`src/rtl/binarize_pkg.sv`:
```
// rtl/binarize_pkg.sv - shared defaults, output count width and FSM encoding for popcount_binarize
package binarize_pkg;
  localparam int WL_DEF = 112;
  localparam int CW_DEF = 7;
  localparam int AW_DEF = 11;
  localparam int OCW    = 7;

  typedef enum logic {
    ACC = 1'b0,
    OUT = 1'b1
  } state_t;
endpackage

```
`src/rtl/popcount_binarize_if.sv`:
```
// rtl/popcount_binarize_if.sv - popcount input / packed word output bundle; iINV exists only with BINARIZE_INVERT_EN
interface popcount_binarize_if
  import binarize_pkg::*;
#(
  parameter int WL = WL_DEF,
  parameter int CW = CW_DEF,
  parameter int AW = AW_DEF
);
  logic            iEN;
  logic [CW-1:0]   idata;
  logic [3:0]      iNACC;
  logic [AW-1:0]   iTHRESH;
  logic            iFLUSH;
  logic            iREADY;
`ifdef BINARIZE_INVERT_EN
  logic            iINV;
`endif
  logic            oREADY;
  logic            oEN;
  logic [WL-1:0]   odata;
  logic [OCW-1:0]  ocount;
  logic            oOVF;

  modport master (
`ifdef BINARIZE_INVERT_EN
    output iINV,
`endif
    output iEN, idata, iNACC, iTHRESH, iFLUSH, iREADY,
    input  oREADY, oEN, odata, ocount, oOVF
  );

  modport slave (
`ifdef BINARIZE_INVERT_EN
    input  iINV,
`endif
    input  iEN, idata, iNACC, iTHRESH, iFLUSH, iREADY,
    output oREADY, oEN, odata, ocount, oOVF
  );
endinterface

```
`src/rtl/bit_packer.sv`:
```
// rtl/bit_packer.sv - packs binarized neuron bits into a word, flags the last slot, clears on transfer
module bit_packer
  import binarize_pkg::*;
#(
  parameter int WL = WL_DEF,
  parameter int BW = $clog2(WL + 1)
) (
  input  logic          clk,
  input  logic          rst,
  input  logic          bit_we,
  input  logic          bit_val,
  input  logic          xfer,
  output logic [WL-1:0] pack,
  output logic [BW-1:0] bidx,
  output logic          full
);
  assign full = bit_we && (bidx == BW'(WL - 1));

  // bidx runs up to WL so it doubles as the valid-bit count while the word is held
  always_ff @(posedge clk) begin
    if (rst || xfer) begin
      pack <= '0;
      bidx <= '0;
    end else if (bit_we) begin
      pack[bidx] <= bit_val;
      bidx       <= bidx + BW'(1);
    end
  end
endmodule

```
`src/rtl/popcount_binarize.sv`:
```
// rtl/popcount_binarize.sv - accumulates partial popcounts per neuron, thresholds and packs bits; BINARIZE_INVERT_EN adds iINV
module popcount_binarize
  import binarize_pkg::*;
#(
  parameter int WL = WL_DEF,
  parameter int CW = CW_DEF,
  parameter int AW = AW_DEF
) (
  input  logic               iCLK,
  input  logic               iRST,
  popcount_binarize_if.slave bus
);
  localparam int BW = $clog2(WL + 1);

  state_t          state, state_nxt;
  logic [AW-1:0]   acc, sum;
  logic [3:0]      pcnt, nacc_m1;
  logic            take, last, bit_we, bit_val, full, xfer, flush_go, ovf;
  logic [WL-1:0]   pack;
  logic [BW-1:0]   bidx;

  assign nacc_m1  = (bus.iNACC == 4'd0) ? 4'd0 : bus.iNACC - 4'd1;
  assign take     = bus.iEN && (state == ACC);
  assign last     = (pcnt == nacc_m1);
  assign bit_we   = take && last;
  assign sum      = acc + AW'(bus.idata);

`ifdef BINARIZE_INVERT_EN
  assign bit_val  = (sum >= bus.iTHRESH) ^ bus.iINV;
`else
  assign bit_val  = (sum >= bus.iTHRESH);
`endif

  // A bit completing in the flush cycle counts, so flush of an empty word still emits it
  assign flush_go = (state == ACC) && bus.iFLUSH && ((bidx != '0) || bit_we);
  assign xfer     = (state == OUT) && bus.iREADY;

  bit_packer #(.WL(WL), .BW(BW)) u_packer (
    .clk     (iCLK),
    .rst     (iRST),
    .bit_we  (bit_we),
    .bit_val (bit_val),
    .xfer    (xfer),
    .pack    (pack),
    .bidx    (bidx),
    .full    (full)
  );

  always_ff @(posedge iCLK) begin
    if (iRST) state <= ACC;
    else      state <= state_nxt;
  end

  always_comb begin
    state_nxt = state;
    case (state)
      ACC:     if (full || flush_go) state_nxt = OUT;
      OUT:     if (bus.iREADY)       state_nxt = ACC;
      default: state_nxt = ACC;
    endcase
  end

  always_ff @(posedge iCLK) begin
    if (iRST) begin
      acc  <= '0;
      pcnt <= '0;
    end else if (take) begin
      acc  <= last ? '0 : sum;
      pcnt <= last ? 4'd0 : pcnt + 4'd1;
    end
  end

  always_ff @(posedge iCLK) begin
    if (iRST)                            ovf <= 1'b0;
    else if (bus.iEN && (state != ACC))  ovf <= 1'b1;
  end

  assign bus.oREADY = (state == ACC);
  assign bus.oEN    = (state == OUT);
  assign bus.odata  = (state == OUT) ? pack : '0;
  assign bus.ocount = (state == OUT) ? OCW'(bidx) : '0;
  assign bus.oOVF   = ovf;
endmodule

```
`src/flat_wrapper.sv`:
```
// flat-port wrapper written by rule: the top's interface ports become plain ports
module popcount_binarize_flat import binarize_pkg::*;
#(
  parameter int WL = WL_DEF,
  parameter int CW = CW_DEF,
  parameter int AW = AW_DEF
)
  (iCLK, iRST, bus_iEN, bus_idata, bus_iNACC, bus_iTHRESH, bus_iFLUSH, bus_iREADY, bus_oREADY, bus_oEN, bus_odata, bus_ocount, bus_oOVF);
  popcount_binarize_if #(.WL(WL), .CW(CW), .AW(AW)) bus_i ();
  input  logic iCLK;
  input  logic iRST;
  input wire logic [$bits(bus_i.iEN)-1:0] bus_iEN;
  input wire logic [$bits(bus_i.idata)-1:0] bus_idata;
  input wire logic [$bits(bus_i.iNACC)-1:0] bus_iNACC;
  input wire logic [$bits(bus_i.iTHRESH)-1:0] bus_iTHRESH;
  input wire logic [$bits(bus_i.iFLUSH)-1:0] bus_iFLUSH;
  input wire logic [$bits(bus_i.iREADY)-1:0] bus_iREADY;
  output wire logic [$bits(bus_i.oREADY)-1:0] bus_oREADY;
  output wire logic [$bits(bus_i.oEN)-1:0] bus_oEN;
  output wire logic [$bits(bus_i.odata)-1:0] bus_odata;
  output wire logic [$bits(bus_i.ocount)-1:0] bus_ocount;
  output wire logic [$bits(bus_i.oOVF)-1:0] bus_oOVF;
  assign bus_i.iEN = bus_iEN;
  assign bus_i.idata = bus_idata;
  assign bus_i.iNACC = bus_iNACC;
  assign bus_i.iTHRESH = bus_iTHRESH;
  assign bus_i.iFLUSH = bus_iFLUSH;
  assign bus_i.iREADY = bus_iREADY;
  assign bus_oREADY = bus_i.oREADY;
  assign bus_oEN = bus_i.oEN;
  assign bus_odata = bus_i.odata;
  assign bus_ocount = bus_i.ocount;
  assign bus_oOVF = bus_i.oOVF;
  popcount_binarize #(.WL(WL), .CW(CW), .AW(AW)) u_core (.iCLK(iCLK), .iRST(iRST), .bus(bus_i));
endmodule
```
`config.mk`:
```
export PLATFORM = ihp-sg13g2
export DESIGN_NAME = popcount_binarize_flat
export DESIGN_NICKNAME = d
export VERILOG_FILES = /design/src/rtl/binarize_pkg.sv /design/src/rtl/popcount_binarize_if.sv /design/src/rtl/bit_packer.sv /design/src/rtl/popcount_binarize.sv /design/src/flat_wrapper.sv
export SDC_FILE = /design/constraint.sdc
export NUM_CORES = 1
export LEC_CHECK = 0
export ABC_AREA = 1
export BUFFER_PORTS_ARGS = -buffer_cell sg13g2_buf_2
export CAP_MARGIN = 25
export CORE_AREA = 24 24 203 206
export CTS_BUF_LIST = sg13g2_buf_16
export DETAILED_ROUTE_END_ITERATION = 8
export DIE_AREA = 0 0 227 230
export GPL_TIMING_DRIVEN = 0
export PLACE_DENSITY = 0.77
export SYNTH_ARGS = -nofsm -noshare
export SYNTH_HDL_FRONTEND = slang
export SYNTH_SLANG_ARGS = --single-unit
```
`constraint.sdc`:
```
create_clock -name iCLK -period 2 [get_ports iCLK]
set_clock_uncertainty 0.2 [all_clocks]
set_input_delay 0.1 -clock iCLK [delete_from_list [all_inputs] [get_ports iCLK]]
set_output_delay 0.1 -clock iCLK [all_outputs]
set_load 0.01 [all_outputs]
```
# Word-level counts from Yosys, hierarchy flattened
# Cells that the tools add are included.
[word_totals] regBits=136
[op_classes] n_addsub=4 n_lt_le_gt_ge=3 n_eq_ne=2 mux=11 bitwise=1 reduce_logical=13
[ops] operator="$bwmux 112" count=1
[ops] operator="$mux 112" count=1
[ops] operator="$add 11x7->11" count=1
[ops] operator="$ge 11x11->1" count=1
[ops] operator="$mux 11" count=1
[ops] operator="$logic_and 1x1->1" count=8
[ops] operator="$lt 7x8->1 const B" count=1
[ops] operator="$mux 4" count=2
[ops] operator="$add 7x1->7 const B" count=1
[ops] operator="$demux 1 s7" count=1
[ops] operator="$eq 7x7->1 const B" count=1
[ops] operator="$ge 7x1->1 const B" count=1
[ops] operator="$mux 7" count=1
[ops] operator="$reduce_bool 7->1" count=1
[ops] operator="$add 4x1->4 const B" count=1
[ops] operator="$eq 4x4->1" count=1
[ops] operator="$logic_not 4->1" count=1
[ops] operator="$sub 4x1->4 const B" count=1
[ops] operator="$logic_or 1x1->1" count=3
[ops] operator="$mux 1" count=3
[ops] operator="$pmux 1 s2" count=1
[ops] operator="$not 1->1" count=1

# Longest topological paths before layout
# Gate-level depths: netlist of run 1.
[logic_depth] ltp_word=9 depth_mapped=22

# Modules after synthesis
# From an unflattened synthesis of run 1, not the netlist that was laid out.
[hier_totals] cells_unflattened=1191 hier_area_um2=15622.0
[by_module_without_submodules] module="bit_packer" n_inst=1 cells_each=726 area_each_um2=11477.9 seq_area_each_um2=5829.7
[by_module_without_submodules] module="popcount_binarize" n_inst=1 cells_each=465 area_each_um2=4144.1 seq_area_each_um2=832.8

# Worst setup path after synthesis of run 1
# No wires, ideal clock.
[synth_path] path_kind="reg-to-reg" from="register u_core.acc[0]" to="register u_core.u_packer.pack[29]" arrival_ns=1.641 required_time_ns=1.682 slack_ns=0.041 path_stages_with_launch=22 path_buffers=4 synth_period_minus_slack_ns=1.959 cell_sequence="dfrbpq_1 -> nand2_2 -> o21ai_1 -> nand2_2 -> nand2_2 -> nand2_2 -> nand2_2 -> nand3_1 -> nand2_2 -> nand3_1 -> buf_4 -> nor2_2 -> nand2_2 -> nand2_2 -> nand3_1 -> nand2_2 -> nor2_2 -> buf_8 -> buf_16 -> buf_16 -> nor3_2 -> nor2b_2"
[synth_via] elab_chain_cells=3
[synth_lines] element="start: declaration" line_no="popcount_binarize.sv:16" text="logic [AW-1:0] acc, sum;"
[synth_lines] element="start signal: assignment" line_no="popcount_binarize.sv:68" text="acc <= last ? '0 : sum;"
[synth_lines] element="$add 11x7->11" line_no="popcount_binarize.sv:26" text="assign sum = acc + AW'(bus.idata);"
[synth_lines] element="$ge 11x11->1" line_no="popcount_binarize.sv:31" text="assign bit_val = (sum >= bus.iTHRESH);"
[synth_lines] element="$bwmux 112" line_no="bit_packer.sv:25" text="pack[bidx] <= bit_val;"
[synth_lines] element="end signal: indexed assignment" line_no="bit_packer.sv:25"
[synth_lines] element="end: declaration" line_no="bit_packer.sv:13" text="output logic [WL-1:0] pack,"
# Every way passes these cells.
# A chain may end at the register's enable or synchronous reset.

# Worst setup path after layout of run 1
[layout_path] from="register u_core.acc[0]" to="register u_core.u_packer.pack[55]"
# The elaborated chain is that of the path after synthesis.

==> summary.txt, run 1 <==
status -> finished with violations
failing checks -> fanout limit, setup timing
routed vias -> 9,100
worst-path fanout max -> 8
Clock Path Buffers -> 3
pins over their fanout limit -> 1
highest routed layer -> Metal4
Net count, final -> 1,726
TritonCTS buffer count -> 49
r2r startpoint -> u_core.acc[0]
RR Endpoint -> u_core.u_packer.pack[55]
I/O pin count -> 149
Metal4 wire len -> 2.176 mm
antenna violations before repair -> 0
number of fill cells -> 1,420
gr usage total -> 10.24%
fraction of layout cells with a size suffix above 1 -> 27.68%
Register Area -> 6668 sq um
worst-path cell chain -> nand2_2 > o21ai_1 > nand2_2 > nand2_2 > nand2_2 > nand2_2 > nand3_1 > nand2_2 > nand3_1 > buf_4 > nor2_2 > nand3b_1 > buf_1 > nand3_1 > nand2_2 > nor2_2 > buf_1 > buf_8 > buf_4 > nor3_2 > nor2b_1
Core ar. -> 31,720 sq um
Hold Path Class -> input pin to flip-flop
Reg2Reg Setup Slack -> -0.32 ns
largest stage delay on the critical path -> 0.18 ns
commonest non-fill, non-tap cells in the layout -> nand2_1 (282), inv_1 (266), buf_2 (162), tiehi (136), dfrbpq_1 (133)
die area -> 52,210 sq um
global-route wire length before repair -> 61.17 mm
CTS H-Tree Depth -> 5
Peak Freq -> 430.1 MHz
Final setup viols -> 112
TNS Setup -> -30.61 ns
placed cells -> 1,599
Reg clk slew, reported paths -> 0.02 ns
Slew Viols, Final -> 0
clk sink count -> 136
GR Overflow Total -> 0
Setup crit start kind -> flip-flop
Cell Rows -> 47
fin crit period -> 2.325 ns
CP Data Required Time -> 1.95 ns
synthesized cell area -> 16,710 sq um
cell family with most CP delay -> simple AND/OR/NAND/NOR gates
CP Buf/Inv Count -> 5
die width -> 227 um
Worst path depth -> 21
Yosys cell types -> 31
pwr/cell area -> 390.2 nW/um^2
final hold violation count -> 0
DP HPWL -> 29.49 mm
peak supply drop -> 14,540 uV
CP most frequent cell -> nand2_2
syn avg cell area -> 13.32 sq um
DRT antenna net count -> 0
Metal3 WL -> 16.64 mm
Avg Vias per Cell -> 5.337
cell leakage power -> 735.7 nW
Place WS -> -1.115 ns
Worst Reg-to-Reg Cells -> 21
Starting Density -> 52.66%
commonest non-fill, non-tap cell in the layout -> nand2_1
crit path capture type -> flip-flop
Ys Warns -> 1
number of max-cap violations -> 0
worst slew pin tran -> 0.5138 ns
RSZ-0062 raised after global routing -> yes
multi-input combinational cell area -> 7624 sq um
DRC Markers -> 0
port bufs -> 147
Worst slew margin -> 79.51%
Setup CP Type -> flip-flop to flip-flop
Non-Filler Instances -> 1,705
Seq/Total Area, Yosys -> 39.88%
Worst EP arrival -> 2.28 ns
Area Overhead vs Synth -> 38.58%
n_diodes -> 0
register bit total from synthesis -> 136
Synth Instances -> 1,254
WL/cell -> 23.96 um
initial drt markers -> 496
Die Height -> 230 um
worst setup path start -> u_core.acc[0]
largest net degree at the start of global routing -> 17
Worst-Skew Late Latency -> 0.29 ns
final worst slack -> -0.3249 ns
DRT Pass-1 Iters -> 4
Slowest-stage cell, CP -> dfrbpq_2
critical path capture point -> u_core.u_packer.pack[55]
Final Wtd Congestion -> 0.5239
Metal2 WL -> 22.04 mm
Tcrit/Tclk final -> 116.2%
CTS tree -> done
vias in the first global route -> 8,938
Tapcell Cnt -> 0
root buffer cell -> buf_16
WL final -> 40.86 mm
[worst register-to-register path, stage delays in order, from the launching register on]
cell and delay, ns:
dfrbpq_2 0.18, nand2_2 0.05, o21ai_1 0.17, nand2_2 0.08
nand2_2 0.05, nand2_2 0.06, nand2_2 0.04, nand3_1 0.14
nand2_2 0.06, nand3_1 0.08, buf_4 0.10, nor2_2 0.08
nand3b_1 0.13, buf_1 0.10, nand3_1 0.05, nand2_2 0.06
nor2_2 0.12, buf_1 0.13, buf_8 0.09, buf_4 0.12
nor3_2 0.05, nor2b_1 0.08
[cell type report]
type                    count  share of cell area, %
clock buffers              49                  9.601
inverters                 258                  6.066
clock inverters             8                 0.1881
multi-input cells         774                  32.93
flip-flops and latches    136                  28.80
repair buffers            261                  13.14
plain buffers              83                  5.000
tie cells                 136                  4.264
[cells in the mapped netlist (all sizes together)]
cell    count  area (sq um)
nand2     297          2188
and3        1         12.70
nor2       38         301.2
xor2        5         72.58
nand3      10         90.72
a21oi     129          1170
nand2b     12         108.9
o21ai       9         81.65
xnor2      11         159.7
nor4        2         21.77
dfrbpq    136          6662
nor2b     118          1361
mux2        1         18.14
inv       258          1404
a221oi      1         14.52
nand4       1         10.89
nor3      128          1742
and2        7         63.50
tiehi       1         7.258
buf        85          1163
a21o        1         12.70
nand3b      2         25.40
or3         1         12.70
[cell families (layout without fill, tap and decap cells)]
family	count (synthesis)	after routing	synth area share, %
multiplexers	1	1	0.1086
AO/OA/AOI/OAI	140	140	7.657
flip-flops	136	136	39.88
buffers and inverters	343	659	15.37
XOR/XNOR	16	16	1.390
AND/OR/NAND/NOR	617	617	35.55
other	1	136	0.04345
[sequential cells by signal (all words and copies together) (netlist names)]
| name | flops |
|---|---|
| u_core.acc | 11 |
| u_core.bus.oOVF | 1 |
| u_core.u_packer.bidx | 7 |
| u_core.pcnt | 4 |
| u_core.u_packer.pack | 112 |
| u_core.bus.oEN | 1 |
[metal layers]
metal | vias up | GRT usage, %
Metal4 | 0 | 0.2135
Metal2 | 4111 | 27.17
Metal1 | 4654 | -
Metal5 | - | 0
Metal3 | 335 | 15.04
[power breakdown]
| part | internal, mW | total [mW] | switching, mW |
|---|---|---|---|
| clock network | 3.55 | 4.80 | 1.24 |
| registers | 3.72 | 3.74 | 0.0115 |
| logic | 0.225 | 0.498 | 0.273 |
| total | 7.50 | 9.03 | 1.53 |
[worst min-delay path by stage]
| stage | startpoint | end | slack [ns] | depth (start not counted) |
|---|---|---|---|---|
| final | bus_idata[5] | u_core.acc[6] | 0.05 | 6 |
| after global routing | bus_idata[5] | u_core.acc[5] | 0.06 | 6 |
| after CTS | bus_iTHRESH[10] | u_core.u_packer.pack[30] | 0.01 | 6 |
| after detailed placement | iRST | u_core.bus.oEN | 0.08 | 2 |
| after global placement | u_core.bus.oOVF | u_core.bus.oOVF | 0.07 | 2 |
| after floorplan | bus_iEN | u_core.bus.oOVF | 0.03 | 2 |
[timing repair]
action / in CTS / in global routing
endpoints found under the hold margin: 9 / 2
gates cloned: 0 / 0
pin swaps: 11 / 28
hold buffers: 7 / 1
endpoints found under the setup margin: 121 / 120
setup buffers: 19 / 27
gates resized for setup: 91 / 47
[through the flow]
step | power, mW | hold slack [ns] | utilization, % | area [sq um]
floorplan | 4.021 | 0.02585 | - | 17690
global placement | 4.100 | 0.07366 | 59.95 | 19020
detailed placement | 4.134 | 0.07821 | 61.39 | 19480
CTS | 8.967 | 0.01106 | 71.30 | 22620
global route | 9.232 | 0.05706 | 72.98 | 23150
finish | 9.032 | 0.04522 | 72.98 | 23150
Power figures use the tool's default switching activity.
==> run 2: changes to the inputs <==
- CORE_AREA: 24 24 203 206 -> 24 24 199 202
- DIE_AREA: 0 0 227 230 -> 0 0 223 226
- PLACE_DENSITY: 0.77 -> 0.76
- REMOVE_ABC_BUFFERS: default -> 1
- SYNTH_HIERARCHICAL: default -> 1
==> summary.txt, run 2 <==
Synth Instances -> 1,191 (-5.0%)
largest registers -> u_core/u_packer/pack: 112 flops, u_core/acc: 11 flops, u_core/u_packer/bidx: 7 flops
Final setup viols -> 112 (unchanged)
RSZ-0062 raised after global routing -> yes
Setup crit start kind -> flip-flop
pwr/cell area -> 425.3 nW/um^2 (+9.0%)
WL/cell -> 23.56 um (-1.7%)
synthesized cell area -> 15,620 sq um (-6.5%)
DRT Pass-1 Iters -> 4 (unchanged)
port bufs -> 148 (+0.68%)
commonest non-fill, non-tap cell in the layout -> nand2_1
fraction of layout cells with a size suffix above 1 -> 20.54% (-7.1 points)
largest net degree at the start of global routing -> 17 (unchanged)
Core ar. -> 30,380 sq um (-4.2%)
Hold Path Class -> input pin to flip-flop
TNS Setup -> -24.00 ns (+6.607 ns)
CP most frequent cell -> nand2_2
DRT antenna net count -> 0 (unchanged)
worst slew pin tran -> 0.3124 ns (-0.2014 ns)
gr usage total -> 10.03% (-0.21 points)
Final Wtd Congestion -> 0.4999 (-4.6%)
CTS tree -> done
status -> finished with violations
Yosys cell types -> 29 (-6.5%)
peak supply drop -> 6150 uV (-58%)
largest stage delay on the critical path -> 0.19 ns (about the same)
final hold violation count -> 0 (unchanged)
count leader, synth -> nand2_1
Peak Freq -> 439.5 MHz (+2.2%)
Tcrit/Tclk final -> 113.8% (-2.5 points)
number of max-cap violations -> 0 (unchanged)
Starting Density -> 51.42% (-1.2 points)
register bit total from synthesis -> 136 (unchanged)
commonest non-fill, non-tap cells in the layout -> nand2_1 (320), buf_2 (168), inv_1 (157), tiehi (136), dfrbpq_1 (134)
worst-path fanout max -> 8 (unchanged)
top-area cell type share of the netlist area -> 42.65% (+2.8 points)
Setup CP Type -> flip-flop to flip-flop
initial drt markers -> 477 (-3.8%)
fin crit period -> 2.275 ns (-0.04948 ns)
placed cells -> 1,526 (-4.6%)
Clock Path Buffers -> 3 (unchanged)
Slowest-stage cell, CP -> dfrbpq_1
routed vias -> 8,639 (-5.1%)
pins over their fanout limit -> 1 (unchanged)
Avg Vias per Cell -> 5.297 (-0.76%)
CP Data Required Time -> 1.96 ns (about the same)
number of fill cells -> 1,524 (+7.3%)
largest area contributor in the netlist -> dfrbpq_1
Area Overhead vs Synth -> 35.77%
Seq/Total Area, Yosys -> 42.65% (+2.8 points)
failing checks -> fanout limit, setup timing
cell leakage power -> 716.7 nW (-2.6%)
Worst EP arrival -> 2.24 ns (-0.04 ns)
Cell Rows -> 46 (-2.1%)
I/O pin count -> 149 (unchanged)
Worst-Skew Late Latency -> 0.29 ns (about the same)
DRC Markers -> 0 (unchanged)
TritonCTS buffer count -> 49 (unchanged)
most frequent cells after synthesis -> nand2_1 (329), inv_1 (150), dfrbpq_1 (136), nand3_1 (130)
crit path capture type -> flip-flop
global-route wire length before repair -> 58.02 mm (-5.1%)
antenna violations before repair -> 0 (unchanged)
WL final -> 38.42 mm (-6.0%)
Net count, final -> 1,652 (-4.3%)
final worst slack -> -0.2754 ns (+0.04947 ns)
Reg clk slew, reported paths -> 0.02 ns (about the same)
die width -> 223 um (-1.8%)
Slew Viols, Final -> 0 (unchanged)
Tapcell Cnt -> 0 (unchanged)
clk sink count -> 136 (unchanged)
Synth area leaders -> dfrbpq_1 (43%), nand2_1 (15%), nand3_1 (7.5%), a21oi_1 (6.0%), buf_8 (5.4%)
vias in the first global route -> 8,402 (-6.0%)
syn avg cell area -> 13.12 sq um (-1.5%)
die area -> 50,400 sq um (-3.5%)
max FFs per register -> 112 (unchanged)
Non-Filler Instances -> 1,631 (-4.3%)
Reg with most FFs -> u_core/u_packer/pack
Ys Warns -> 5 (+4)
DP HPWL -> 28.16 mm (-4.5%)
n_diodes -> 0 (unchanged)
main flop type after synthesis -> dfrbpq_1
GR Overflow Total -> 0 (unchanged)
Worst slew margin -> 87.54% (+8.0 points)
Die Height -> 226 um (-1.7%)
root buffer cell -> buf_16
CTS H-Tree Depth -> 5 (unchanged)
## run 2: final cells by class
cell class	instances	area [sq um]	share of cell area, %
multi-input cells	815	6933	32.69
flip-flops and latches	136	6666	31.43
repair buffers	330	3467	16.35
clock buffers	49	2223	10.48
tie cells	136	987.0	4.654
inverters	157	890.9	4.200
clock inverters	8	43.55	0.2053
## run 2: worst paths after layout
path              slack (ns)                  endpoint  cells past startpoint       startpoint
setup / recovery       -0.28  u_core/u_packer/pack[23]                     25    u_core/acc[2]
hold / removal          0.05             u_core/acc[6]                      6     bus_idata[6]
setup reg to reg       -0.28  u_core/u_packer/pack[23]                     25    u_core/acc[2]
hold reg to reg         0.08           u_core/bus.oOVF                      2  u_core/bus.oOVF
## run 2: routing by layer
metal / GRT usage [%] / vias to the layer above / wire length [um]
Metal2: 25.41 / 3857 / 20480
Metal4: 0.2418 / 0 / 1611
Metal1: - / 4512 / -
Metal5: 0 / - / 0
Metal3: 15.46 / 270 / 16320
## run 2: what timing repair did
item / CTS / global route
hold buffers: 6 / 0
endpoints found under the hold margin: 12 / 0
gates resized for setup: 100 / 46
setup endpoints to repair: 118 / 126
setup buffers: 76 / 12
gates cloned: 0 / 0
pin swaps: 13 / 22
## run 2: power by group
| group | internal (mW) | switching, mW |
|---|---|---|
| sequential | 3.72 | 0.0125 |
| combinational | 0.215 | 0.292 |
| clock | 3.55 | 1.22 |
## run 2: worst max-delay path: cells and delay by family, from the launching register on
| family | cells | cell delay [ns] |
|---|---|---|
| compound gates | 1 | 0.07 |
| xor+xnor | 2 | 0.26 |
| buf+inv | 6 | 0.45 |
| flops | 1 | 0.19 |
| simple gates | 16 | 0.98 |
## run 2: cells by family after synthesis
kind of cell	Yosys count	share of synthesized area (%)
buffers and inverters	238	13.77
other	2	0.09292
XOR/XNOR	12	1.115
AO/OA/AOI/OAI	113	6.632
flip-flops	136	42.65
AND/OR/NAND/NOR	690	35.74
## run 2: per-stage QoR
stage | worst slack, ns | util (%) | hold slack (ns) | power (mW) | cell area, sq um
floorplan | -2.027 | - | -0.05010 | 4.044 | 15330
global placement | -4.245 | 54.87 | 0.07512 | 4.162 | 16670
detailed placement | -0.7172 | 58.07 | 0.06961 | 4.141 | 17640
CTS | -0.2139 | 68.93 | 0.01562 | 9.008 | 20940
global route | -0.4457 | 69.82 | 0.05260 | 9.248 | 21210
finish | -0.2754 | 69.82 | 0.04950 | 9.020 | 21210
==> run 3: changes to the inputs <==
==> constraint.sdc (replaced) <==
create_clock -name iCLK -period 2 [get_ports iCLK]
set_clock_uncertainty 0.2 [all_clocks]
set_input_delay 0.2 -clock iCLK [delete_from_list [all_inputs] [get_ports iCLK]]
set_output_delay 0.2 -clock iCLK [all_outputs]
set_load 0.01 [all_outputs]
==> summary.txt, run 3 (synthesis gave the netlist of run 2 again) <==
Pwr Total -> 9.009 mW (-0.12%)
Reg clk slew, reported paths -> 0.02 ns (about the same)
Tcrit/Tclk final -> 116.0% (+2.2 points)
WHS Path Cells -> 3 (-3)
largest net degree at the start of global routing -> 17 (unchanged)
fin crit period -> 2.320 ns (+0.04476 ns)
WL/cell -> 23.57 um (about the same)
largest registers -> u_core/u_packer/pack: 112 flops, u_core/acc: 11 flops, u_core/u_packer/bidx: 7 flops
Worst EP arrival -> 2.28 ns (+0.04 ns)
RSZ-0062 raised after global routing -> yes
die area -> 50,400 sq um (unchanged)
commonest non-fill, non-tap cell in the layout -> nand2_1
Starting Density -> 51.42% (unchanged)
TritonCTS buffer count -> 49 (unchanged)
worst-path fanout max -> 8 (unchanged)
root buffer cell -> buf_16
crit path capture type -> flip-flop
pwr/cell area -> 425.6 nW/um^2 (about the same)
initial drt markers -> 471 (-1.3%)
number of max-cap violations -> 0 (unchanged)
fraction of layout cells with a size suffix above 1 -> 20.65% (+0.11 points)
Final Wtd Congestion -> 0.4999 (unchanged)
final worst slack -> -0.3202 ns (-0.04476 ns)
DP HPWL -> 28.16 mm (unchanged)
DRC Markers -> 0 (unchanged)
Worst-Skew Late Latency -> 0.29 ns (about the same)
Reg with most FFs -> u_core/u_packer/pack
status -> finished with violations
Hold Path Class -> input pin to flip-flop
worst slew pin tran -> 0.3079 ns (-0.004481 ns)
gr usage total -> 10.02% (-0.015 points)
Core ar. -> 30,380 sq um (unchanged)
CP Data Required Time -> 1.96 ns (about the same)
Setup crit start kind -> flip-flop
commonest non-fill, non-tap cells in the layout -> nand2_1 (319), buf_2 (168), inv_1 (157), tiehi (136), dfrbpq_1 (134)
Avg Vias per Cell -> 5.278 (-0.35%)
fin util -> 69.67% (-0.14 points)
CTS H-Tree Depth -> 5 (unchanged)
Slew Viols, Final -> 0 (unchanged)
peak supply drop -> 11,700 uV (+90%)
port bufs -> 148 (unchanged)
routed vias -> 8,588 (-0.59%)
CTS tree -> done
Setup CP Type -> flip-flop to flip-flop
pins over their fanout limit -> 1 (unchanged)
Worst slew margin -> 87.72% (+0.18 points)
WL final -> 38.35 mm (-0.19%)
Clock Path Buffers -> 3 (unchanged)
Final setup viols -> 112 (unchanged)
Area Overhead vs Synth -> 35.49%
global-route wire length before repair -> 57.93 mm (-0.16%)
DRT Pass-1 Iters -> 5 (+1)
WHS -> 0.05456 ns (+0.005064 ns)
Tapcell Cnt -> 0 (unchanged)
cell leakage power -> 716.6 nW (about the same)
I/O pin count -> 149 (unchanged)
Cell Rows -> 46 (unchanged)
die width -> 223 um (unchanged)
GR Overflow Total -> 0 (unchanged)
Worst Reg-to-Reg Cells -> 25 (unchanged)
failing checks -> fanout limit, setup timing
final hold violation count -> 0 (unchanged)
DRT antenna net count -> 0 (unchanged)
Peak Freq -> 431.0 MHz (-1.9%)
Net count, final -> 1,648 (-0.24%)
antenna violations before repair -> 0 (unchanged)
max FFs per register -> 112 (unchanged)
Die Height -> 226 um (unchanged)
vias in the first global route -> 8,398 (-0.048%)
n_diodes -> 0 (unchanged)
clk sink count -> 136 (unchanged)
## run 3: cell count changes in the layout (fill, tap and decap cells not counted), sizes merged
cell	previous run	this run
buf	373	371
dlygate4sd3	6	4
## run 3: path summary, 6_finish.rpt
check                   from                       end  slack [ns]
min                     iRST            u_core/acc[10]        0.05
max reg2reg    u_core/acc[2]  u_core/u_packer/pack[18]       -0.32
max            u_core/acc[2]  u_core/u_packer/pack[18]       -0.32
min reg2reg  u_core/bus.oOVF           u_core/bus.oOVF        0.08
## run 3: timing repair
action	4_1_cts	5_1_grt
resized for setup	101	46
pin swaps	13	21
setup buffers	72	10
endpoints found under the setup margin	126	129
hold buffers	4	0
endpoints found under the hold margin	5	0
## run 3: per-layer routing
| layer | vias to the layer above | wire length (um) | GRT usage [%] | part of all wire [%] |
|---|---|---|---|---|
| Metal1 | 4501 | - | - | - |
| Metal2 | 3798 | 20140 | 25.38 | 53 |
| Metal3 | 289 | 16260 | 15.44 | 42 |
| Metal4 | 0 | 1946 | 0.2418 | 5.1 |
| Metal5 | - | 0 | 0 | 0 |
## run 3: per-stage QoR
step	TNS (ns)	std cells	area [sq um]	setup WS (ns)
final	-23.79	1627	21170	-0.3202
after global routing	-42.19	1627	21170	-0.4826
after CTS	-18.71	1623	20910	-0.2139
after detailed placement	-74.06	1526	17640	-0.8085
after global placement	-585.78	1392	16670	-4.245
after floorplan	-236.16	1244	15330	-2.027
## run 3: critical path, stage by stage (launching register included)
cell and delay, ns:
dfrbpq_1 0.19, xor2_1 0.15, nand2_2 0.09, nand2_2 0.04, nand2_2 0.05, nand2_2 0.04
nand2_2 0.07, nand2_2 0.04, nand3_1 0.11, nand2_2 0.07, buf_1 0.08, buf_1 0.08
xnor2_1 0.10, nor2_1 0.05, a21oi_1 0.07, nand2_1 0.08, nand2_2 0.05, nand2_2 0.05
nand2_2 0.05, inv_4 0.05, buf_16 0.09, buf_16 0.08, buf_16 0.07, nand3_1 0.05
nand2_1 0.11, nor2_2 0.08
## run 3: power by group
group | total [mW] | switching, mW | internal, mW
sequential | 3.74 | 0.0127 | 3.72
combinational | 0.501 | 0.291 | 0.210
clock | 4.77 | 1.22 | 3.55
## run 3: area by class of cell
cell class,count,area [sq um]
fill,1538,9214
multi-input combinational,815,6936
sequential,136,6666
timing repair buffer,326,3420
clock buffer,49,2223
tie,136,987.0
inverter,157,890.9
clock inverter,8,43.55
